`src/rtl/wca_mod_counter.sv`:
```
// Modulo up/down counter with a programmable terminal value, wrap/saturate/one-shot
// modes, clock enable, start/stop control and a registered terminal-count strobe.
module wca_mod_counter #(
   parameter int WIDTH = 25
) (
   input  logic             clock,
   input  logic             reset,
   input  logic             ce,
   input  logic             start,
   input  logic             stop,
   input  logic             bUp,
   input  logic [1:0]       mode,
   input  logic             load,
   input  logic [WIDTH-1:0] data,
   input  logic [WIDTH-1:0] limit,
   output logic [WIDTH-1:0] count,
   output logic             tc,
   output logic             running,
   output logic             done
);

   typedef enum logic [1:0] {
      IDLE = 2'd0,
      RUN  = 2'd1,
      DONE = 2'd2
   } state_t;

   localparam logic [1:0] MODE_SAT     = 2'd1;
   localparam logic [1:0] MODE_ONESHOT = 2'd2;

   state_t           state_q, state_d;
   logic [WIDTH-1:0] count_q, count_d;
   logic             tc_q, tc_d;
   logic             terminal;

   always_ff @(posedge clock or posedge reset) begin
      if (reset) begin
         state_q <= IDLE;
         count_q <= '0;
         tc_q    <= 1'b0;
      end else begin
         state_q <= state_d;
         count_q <= count_d;
         tc_q    <= tc_d;
      end
   end

   // Up uses >= so a limit lowered below the current count terminates on the next step.
   assign terminal = bUp ? (count_q >= limit) : (count_q == '0);

   always_comb begin
      state_d = state_q;
      count_d = count_q;
      tc_d    = 1'b0;
      if (load) begin
         count_d = (data > limit) ? limit : data;
         if (state_q == DONE) state_d = IDLE;
      end else if (stop && (state_q == RUN)) begin
         state_d = IDLE;
      end else if (start && (state_q != RUN)) begin
         state_d = RUN;
         if (state_q == DONE) count_d = bUp ? '0 : limit;
      end else if ((state_q == RUN) && ce) begin
         if (terminal) begin
            tc_d = 1'b1;
            case (mode)
               MODE_SAT:     count_d = bUp ? limit : '0;
               MODE_ONESHOT: state_d = DONE;
               default:      count_d = bUp ? '0 : limit;
            endcase
         end else begin
            count_d = bUp ? (count_q + WIDTH'(1)) : (count_q - WIDTH'(1));
         end
      end
   end

   assign count   = count_q;
   assign tc      = tc_q;
   assign running = (state_q == RUN);
   assign done    = (state_q == DONE);

endmodule

```
`config.mk`:
```
export PLATFORM = asap7
export DESIGN_NAME = wca_mod_counter
export DESIGN_NICKNAME = d
export VERILOG_FILES = /design/src/rtl/wca_mod_counter.sv
export SDC_FILE = /design/constraint.sdc
export NUM_CORES = 1
export LEC_CHECK = 0
export BUFFER_PORTS_ARGS = -buffer_cell BUFx2_ASAP7_75t_R
export CAP_MARGIN = 5
export CORE_MARGIN = 1
export CORE_UTILIZATION = 46
export CORNER = TC
export CTS_CLUSTER_DIAMETER = 8
export CTS_CLUSTER_SIZE = 24
export DETAILED_ROUTE_END_ITERATION = 8
export PLACE_DENSITY = 0.65
export SLEW_MARGIN = 20
export SYNTH_ARGS = -nofsm -noshare
export SYNTH_HDL_FRONTEND = slang
export SYNTH_SLANG_ARGS = --single-unit
export TNS_END_PERCENT = 100
```
`constraint.sdc`:
```
# times in ps, capacitances in fF
create_clock -name clock -period 485 [get_ports clock]
set_clock_uncertainty 15 [all_clocks]
set_input_delay 24.25 -clock clock [delete_from_list [all_inputs] [get_ports clock]]
set_output_delay 24.25 -clock clock [all_outputs]
set_load 5 [all_outputs]
```
==> run metrics, run 1 <==
reg2reg setup slack 21 ps; I/O Buffers 86; CTS Sinks 28; crit path max fanout 12; antenna-violating nets left 0; WS Path Type flip-flop to flip-flop; Sum Neg Setup Slack 0 ps; post-synthesis simple-gate area fraction 24.6%; register area share after synthesis 12.5%; Adder-Cell Fraction of Synth Area 1.94%; post_cts resized 0; Primary FF master, synth DFFASRHQNx1; Tmin final 464 ps; WL final 2.22 mm; die width 15.6 um; Worst EP required 514 ps; Switch Pwr 280 uW; Die Ht 15.6 um; share of layout cells above drive strength 1 44.8%; Final Cell Area 94.7 um2; sequential share of power 18.4%; Async SR Flop Fraction 100%; Synth Cell Area 84.8 um2; Peak VDD IR 1.53 mV; worst path cell trace BUFx3, AND2x2, AO221x1, OA211x2, OAI21x1, AND3x1, OA211x2, AO21x1, AOI221x1, AOI22x1, BUFx2; Min-Delay Path Class input port to flip-flop; global-route wire length before repair 3.44 mm; leakage power total 68.4 nW; clock root cell BUFx4; Comb power frac 76.0%; commonest non-fill, non-tap cell in the layout BUFx2; Worst Reg-to-Reg Cells 11; Yosys top cell area share 12.5%; M3 track demand over resource 21.0%; Filler cells 970; DP Wirelength 1.73 mm; Final Hold Fails 0; area leader, netlist DFFASRHQNx1; clock latency on the worst-skew pair 57 ps; reg2reg start count[0]$_DFFE_PP0P_; M4 Use GR 1.79%; CP max stage delay 95 ps; Tcrit/Tclk final 95.7%; I/O pins 87; arrival time at the worst endpoint 493 ps; drt pass-1 iters 4; clk buf depth 2; fin util 53.0%; Vias/cell 8.03; Nets 910; r2r endpoint count[0]$_DFFE_PP0P_; DR iter-0 viols 230; YS warnings 1; Initial Utilization 47.5%; register area 10.6 um2; total core area 179 um2; PD cells 6260 nW/um2; DIE AREA 243 um2; Layout area overhead 11.7%; Synth Area per Inst 0.113 um2; compound-cell area share of the yosys netlist 35.8%; detailed-route DRC error count 0; Fmax achieved 2.15 GHz; row cnt 49; # diodes 0; Slowest-stage cell, CP DFFASRHQNx1; total gr overflow 0; internal power 313 uW; Hold Path Cell Cnt 5; hold_buf cts 24; Max-slew headroom 47.8%; Wirelength per Cell 2.34 um; Clock Power Share 5.6%; Tightest Pin Transition 167 ps; ranking of synthesized cells by area DFFASRHQNx1 (13%), XNOR2x2 (8.9%), AO21x1 (7.4%); Crit. End Element flip-flop; RSZ-0062 raised after global routing no; Hold EP count[11]$_DFFE_PP0P_; Unique masters post-synth 42; Worst setup SP type flip-flop; largest net degree at the start of global routing 36; Cell Area, Placed 92.6 um2; postcts setup bufs 0; Worst Hold Launch data[11]; M2 GRT Util 27.0%; H-tree levels 1; clk slew on worst S/H paths 30 ps; largest family of logic cells by synthesized area compound AO/OA/AOI/OAI gates; TritonCTS Buffers 3; status complete, no violations; number of global-route vias before repair 6796; gpl congestion 0.601; GRT Total Usage 10.7%; TritonCTS clock tree done; most frequent cells in the layout BUFx2 (110), INVx1 (87), AO21x1 (71), OA21x2 (61), XNOR2x2 (47); vias 7593; flops & latches, synth 28; Slew Viols, Final 0; busiest grt layer M2; fraction of power spent switching nets 47.2%; cell mode on critical path OA211x2; number of max-cap violations 0; Post-Synthesis Cells 747; Final setup violation count 0; multi-input logic area 64.4 um2; xor/xnor share of the synthesized area 13.6%
[power by group through the flow]
stage | logic (mW) | clock network (mW) | registers [mW]
after floorplan | 0.380 | 0 | 0.0980
after global placement | 0.439 | 0 | 0.110
after detailed placement | 0.442 | 0 | 0.111
after CTS | 0.448 | 0.0332 | 0.109
after global routing | 0.467 | 0.0351 | 0.110
final | 0.450 | 0.0334 | 0.109
[flip-flops by register name (all words and copies together) (netlist names)]
name	flops
state_q	2
tc	1
count	25
[cells in the mapped netlist, types with 2 or more instances]
cell type    count
AND2x2          25
AND3x1          31
AND4x1          25
AND5x1          13
AO21x1          72
AO221x1         11
AO22x1          10
AO32x1           8
AOI211x1        10
AOI21x1          5
AOI221x1         4
AOI22x1         17
BUFx2           61
BUFx3            9
BUFx6f           4
DFFASRHQNx1     28
INVx1           87
MAJx2           11
NAND2x1         37
NAND3x1          6
NOR2x1           8
NOR3x1           2
OA211x2         32
OA21x2          61
OA22x2           3
OA31x2          10
OAI21x1          9
OAI22x1          3
OR2x2           13
OR3x1           22
OR4x1           21
OR5x1           10
XNOR2x2         47
XOR2x2          24
[routing by layer]
metal	share of wire [%]	routed length, um
M3	48	1060
M7	0	0
M6	0	0
M4	12	268
M2	38	843
M5	2.2	49
[critical path, delay by kind of cell (launching register included)]
family	cells	cell delay, ps
AO/OA/AOI/OAI	7	185
flip-flops	1	95
buffers and inverters	2	60
AND/OR/NAND/NOR	2	93
[per-stage QoR]
stage	power [mW]	instances	hold slack (ps)	setup WS (ps)
after floorplan	0.478	774	18.6	72.9
after global placement	0.549	917	38.7	50.5
after detailed placement	0.552	919	25.5	44.4
after CTS	0.590	946	1.71	28.7
after global routing	0.612	946	1.12	10.7
final	0.593	946	0.850	20.9
[how the worst max path moves through the flow]
stage,startpoint,slack [ps],to,cells past startpoint
after floorplan,count[16]$_DFFE_PP0P_,73,count[18]$_DFFE_PP0P_,12
after global placement,count[0]$_DFFE_PP0P_,50,count[15]$_DFFE_PP0P_,10
after detailed placement,count[0]$_DFFE_PP0P_,44,count[16]$_DFFE_PP0P_,10
after CTS,count[0]$_DFFE_PP0P_,29,count[0]$_DFFE_PP0P_,11
after global routing,count[0]$_DFFE_PP0P_,11,count[0]$_DFFE_PP0P_,11
final,count[0]$_DFFE_PP0P_,21,count[0]$_DFFE_PP0P_,11
[cells by family after synthesis]
kind of cell | count (synthesis)
AO/OA/AOI/OAI | 257
flip-flops | 28
XOR/XNOR | 72
other | 1
buffers and inverters | 162
AND/OR/NAND/NOR | 215
adder cells (fa/ha/maj) | 12
[area by class of cell]
type | instances | share of cell area (%)
Timing Repair Buffer | 146 | 12.1
Clock buffer | 3 | 0.323
Sequential cell | 28 | 11.2
Tap cell | 98 | 3.02
Tie cell | 28 | 1.29
Inverter | 87 | 4.02
Multi-Input combinational cell | 556 | 68.0
Note: power is estimated with default switching activity, not from simulation.
==> run 2: changes to the inputs <==
--- a/config.mk
+++ b/config.mk
@@ -13,7 +13,7 @@
 export CTS_CLUSTER_DIAMETER = 8
 export CTS_CLUSTER_SIZE = 24
 export DETAILED_ROUTE_END_ITERATION = 8
-export PLACE_DENSITY = 0.65
+export PLACE_DENSITY = 0.68
 export SLEW_MARGIN = 20
 export SYNTH_ARGS = -nofsm -noshare
 export SYNTH_HDL_FRONTEND = slang
==> run 2 against run 1 <==
  * Wire length up 0.14%
  * Hold slack got worse by 0.69 ps
  * Count of clock-buffer cells in the layout rose by 1
  * Largest cell class unchanged
  * Highest routed layer unchanged
==> run metrics, run 2 (synthesis results as in run 1) <==
die width 15.6 um; register area 10.6 um2; multi-input logic area 64.4 um2; status complete, no violations; share of layout cells above drive strength 1 44.9%; Cell Area, Placed 92.3 um2; Final setup violation count 0; reg2reg start count[22]$_DFFE_PP0P_; DR iter-0 viols 256; Hold Path Cell Cnt 5; Initial Utilization 47.5%; total core area 179 um2; Worst Hold Launch data[11]; DIE AREA 243 um2; Worst Hold Margin 0.156 ps; Final Hold Fails 0; clock root cell BUFx4; detailed-route DRC error count 0; crit path max fanout 31; clk slew on worst S/H paths 32 ps; clk buf depth 2; Tmin final 463 ps; Nets 910; Sum Neg Setup Slack 0 ps; PD cells 6330 nW/um2; Crit. End Element flip-flop; Max-slew headroom 46.8%; leakage power total 68.2 nW; Min-Delay Path Class input port to flip-flop; Vias/cell 8.16; I/O pins 87; arrival time at the worst endpoint 490 ps; global-route wire length before repair 3.46 mm; GRT Total Usage 10.8%; Hold EP count[11]$_DFFE_PP0P_; I/O Buffers 86; clock latency on the worst-skew pair 58 ps; most frequent cells in the layout BUFx2 (111), INVx1 (87), AO21x1 (71), OA21x2 (61), XNOR2x2 (47); gpl congestion 0.617; Slew Viols, Final 0; RSZ-0062 raised after global routing no; drt pass-1 iters 4; Worst EP required 511 ps; Layout area overhead 11.6%; row cnt 49; CTS Sinks 28; # diodes 0; total gr overflow 0; r2r endpoint count[0]$_DFFE_PP0P_; fin util 53.0%; Worst setup SP type flip-flop; DP Wirelength 1.71 mm; WS Path Type flip-flop to flip-flop; Tcrit/Tclk final 95.5%; Filler cells 998; reg2reg setup slack 22 ps; pre-CTS setup slack 35.2 ps; commonest non-fill, non-tap cell in the layout BUFx2; Largest register FFs 25; number of global-route vias before repair 6916; WL final 2.22 mm; post_cts resized 0; Worst Reg-to-Reg Cells 11; vias 7726; Fmax achieved 2.16 GHz; post-route worst setup slack 21.7 ps; Peak VDD IR 1.64 mV; antenna-violating nets left 0; Die Ht 15.6 um; largest net degree at the start of global routing 35; Wirelength per Cell 2.34 um; Tightest Pin Transition 170 ps; TritonCTS clock tree done; TritonCTS Buffers 3; Final Cell Area 94.6 um2; number of max-cap violations 0; H-tree levels 1
## run 2: cell types whose count changed in the layout (fill, tap and decap cells not counted)
cell / previous run / this run
BUFx2: 110 / 111
BUFx3: 31 / 34
BUFx6f: 5 / 1
BUFx8: 0 / 1
## run 2: per-stage QoR
stage                     instances  total power [mW]
final                           947             0.599
after global routing            947             0.620
after CTS                       946             0.596
after detailed placement        918             0.551
after global placement          918             0.547
after floorplan                 774             0.478
## run 2: worst max-delay path, stage by stage, from the launching register on
cell and delay [ps]:
DFFASRHQNx1 97, AND4x1 53, AND4x1 34, AO21x1 27, AND2x2 30, AOI22x1 25
NAND2x2 20, AO21x2 25, BUFx6f 34, AOI221x1 31, AOI22x1 21, BUFx2 22
## run 2: timing repair
item,CTS,global route
setup buffers,0,0
hold endpoints to repair,45,1
hold buffers,24,1
## run 2: final cells by class
class                      instances  share of cell area, %
tap                               98                   3.02
timing repair buffer             146                   11.9
multi-input combinational        556                   68.1
sequential                        28                   11.2
inverter                          87                   4.02
clock buffer                       4                  0.509
tie                               28                   1.29
## run 2: per-layer routing
layer | routed length, um | vias to the layer above | part of all wire, % | track usage [%]
M1 | - | 2872 | - | -
M2 | 810 | 4188 | 36 | 26.3
M3 | 1060 | 618 | 48 | 21.5
M4 | 288 | 48 | 13 | 1.81
M5 | 59 | 0 | 2.7 | 2.35
M6 | 0 | 0 | 0 | 0
M7 | 0 | - | 0 | 0
## run 2: worst max-delay path by stage
stage / startpoint / end / slack [ps]
floorplan: count[16]$_DFFE_PP0P_ / count[18]$_DFFE_PP0P_ / 73
global placement: count[0]$_DFFE_PP0P_ / count[16]$_DFFE_PP0P_ / 44
detailed placement: count[0]$_DFFE_PP0P_ / count[16]$_DFFE_PP0P_ / 35
CTS: count[22]$_DFFE_PP0P_ / count[0]$_DFFE_PP0P_ / 30
global route: count[22]$_DFFE_PP0P_ / count[0]$_DFFE_PP0P_ / 7
finish: count[22]$_DFFE_PP0P_ / count[0]$_DFFE_PP0P_ / 22
## run 2: report_power, final
group | internal, mW | switching (mW) | leakage (nW)
Sequential | 0.0820 | 0.0288 | 4.99
Clock | 0.0183 | 0.0227 | 0.597
Combinational | 0.219 | 0.228 | 62.6
==> run 3: changes to the inputs <==
--- a/config.mk
+++ b/config.mk
@@ -5,6 +5,7 @@
 export SDC_FILE = /design/constraint.sdc
 export NUM_CORES = 1
 export LEC_CHECK = 0
+export ABC_AREA = 1
 export BUFFER_PORTS_ARGS = -buffer_cell BUFx2_ASAP7_75t_R
 export CAP_MARGIN = 5
 export CORE_MARGIN = 1
@@ -13,7 +14,7 @@
 export CTS_CLUSTER_DIAMETER = 8
 export CTS_CLUSTER_SIZE = 24
 export DETAILED_ROUTE_END_ITERATION = 8
-export PLACE_DENSITY = 0.68
+export PLACE_DENSITY = 0.67
 export SLEW_MARGIN = 20
 export SYNTH_ARGS = -nofsm -noshare
 export SYNTH_HDL_FRONTEND = slang
==> run 3 against run 2 <==
  * Critical path depth up 2
  * Synthesized cell count grew 20%
  * Wire length shrank 7.1%
  * Largest power group unchanged
  * Synthesized area grew 11%
  * Final area rose by 12%
  * Largest cell class unchanged
  * Critical endpoint is now count[10]$_DFFE_PP0P_
==> run metrics, run 3 <==
PD cells 7070 nW/um2; die width 16.3 um; area leader, netlist NOR2x1; WS Path Type flip-flop to flip-flop; post-route worst setup slack 70.0 ps; most frequent cells after synthesis NOR2x1 (164), INVx1 (135), AOI21x1 (93), OAI21x1 (93), NAND2x1 (70); Vias/cell 6.53; Filler cells 1236; pre-CTS setup slack 73.5 ps; most frequent cells in the layout NOR2x1 (164), BUFx2 (137), INVx1 (135), OAI21x1 (93), AOI21x1 (93); Crit. End Element flip-flop; Largest register FFs 25; status complete, no violations; GRT Total Usage 9.69%; Tightest Pin Transition 233 ps; Primary FF master, synth DFFASRHQNx1; Async SR Flop Fraction 100%; Yosys top cell area share 15.2%; I/O Buffers 86; H-tree levels 1; clock root cell BUFx4; Hold Path Cell Cnt 5; commonest non-fill, non-tap cell in the layout NOR2x1; Final setup violation count 0; total gr overflow 0; largest net degree at the start of global routing 45; RSZ-0062 raised after global routing no; Max-slew headroom 27.2%; worst setup path end count[10]$_DFFE_PP0P_; Worst setup SP type flip-flop; number of max-cap violations 0; DP Wirelength 1.65 mm; crit path max fanout 22; Peak VDD IR 1.80 mV; vias 7332; detailed-route DRC error count 0; Worst EP required 512 ps; share of layout cells above drive strength 1 34.1%; Sum Neg Setup Slack 0 ps; flops & latches, synth 28; WL M3 1.03 mm; reg2reg setup slack 70 ps; leakage power total 72.7 nW; Die Ht 16.3 um; Post-Synthesis Cells 893; Worst Reg-to-Reg Cells 13; global-route wire length before repair 3.36 mm; clk slew on worst S/H paths 33 ps; hold_buf cts 51; DIE AREA 267 um2; M2 Wirelength 853 um; # diodes 0; Initial Utilization 47.2%; clk buf depth 2; YS warnings 1; Nets 1081; number of global-route vias before repair 6991; DR iter-0 viols 72; Slew Viols, Final 0; Synth Area per Inst 0.106 um2; gpl congestion 0.574; Min-Delay Path Class input port to flip-flop; most common cell in the netlist NOR2x1; postcts setup bufs 0; register area share after synthesis 11.2%; Tmin final 415 ps; Fmax achieved 2.41 GHz; crit path from count[22]$_DFFE_PP0P_; Layout area overhead 12.2%; Unique masters post-synth 33; Wirelength per Cell 1.84 um; clock latency on the worst-skew pair 59 ps; row cnt 52; reg2reg start count[22]$_DFFE_PP0P_; r2r endpoint count[10]$_DFFE_PP0P_; Final Hold Fails 0; WL final 2.06 mm; ranking of synthesized cells by area NOR2x1 (15%), AOI21x1 (11%), OAI21x1 (11%); Synth Cell Area 94.5 um2; post_cts resized 0; I/O pins 87; total core area 200 um2; Tcrit/Tclk final 85.6%; TritonCTS Buffers 3; CTS Sinks 28; routed wl M4 126 um; drt pass-1 iters 4; TritonCTS clock tree done; antenna-violating nets left 0; arrival time at the worst endpoint 442 ps; Worst Hold Launch data[20]
## run 3: cell count changes in the layout (fill, tap and decap cells not counted), sizes merged, moves of 16 or more
cell   previous run  this run
OA21             61        40
OAI21             9        93
OA211            32         1
AO21             72        25
AND4             25         1
AND3             31        13
OR4              21         1
AOI21             5        93
NOR2              8       166
INV              87       135
OR3              22         3
AOI22            17         1
NAND2            38        71
AND2             26        44
## run 3: cell families (layout without fill, tap and decap cells)
group           Yosys count  in the layout  synth area share [%]
buf+inv                 188            287                  10.7
compound gates          259            259                  30.9
xor+xnor                 88             88                  14.9
flops                    28             28                  11.2
simple gates            318            318                  30.6
other cells               1             28                0.0463
fa+ha+maj                11             11                  1.61
## run 3: power breakdown
part,switching [mW],internal [mW],leakage (nW)
clock network,0.0245,0.0115,0.358
registers,0.0429,0.0880,5.00
logic,0.326,0.256,67.4
## run 3: worst min path at each step
stage	end	slack, ps
final	count[20]$_DFFE_PP0P_	2
after global routing	count[2]$_DFFE_PP0P_	3
after CTS	count[20]$_DFFE_PP0P_	0.9
after detailed placement	count[2]$_DFFE_PP0P_	39
after global placement	count[2]$_DFFE_PP0P_	38
after floorplan	count[20]$_DFFE_PP0P_	12
## run 3: worst max-delay path, stage by stage, from the launching register on
cell,delay [ps]
DFFASRHQNx1,90
XNOR2x2,47
NOR2x1,19
NAND2x2,17
NOR2x2,17
NAND2x1,15
INVx1,14
OAI21x1,12
AOI21x1,17
AOI21x1,17
BUFx3,45
OAI21x1,21
NOR2x1,20
AOI21x1,14
## run 3: stage by stage
step	util, %	power (mW)	instances	hold slack [ps]	cell area [um2]
after CTS	53.0	0.753	1123	0.888	106
after global placement	51.0	0.708	1069	38.3	102
after detailed placement	51.0	0.709	1069	38.8	102
final	53.0	0.750	1123	1.98	106
after global routing	53.0	0.784	1123	2.62	106
after floorplan	-	0.641	920	11.6	95.6
## run 3: final cells by class
type                    instances  area, um2  share of cell area, %
flip-flops and latches         28       10.6                   10.0
well taps                     104       3.03                   2.86
inverters                     135       5.90                   5.57
multi-input cells             676       73.7                   69.5
clock buffers                   3      0.306                  0.289
repair buffers                149       11.3                   10.6
tie cells                      28       1.22                   1.16
## run 3: layer usage
layer	vias to the layer above	part of all wire, %	GRT usage, %
M7	-	0	0
M6	0	0	0
M5	0	2.4	1.85
M4	50	6.1	1.35
M3	287	50	20.3
M2	3975	41	23.1
M1	3020	-	-
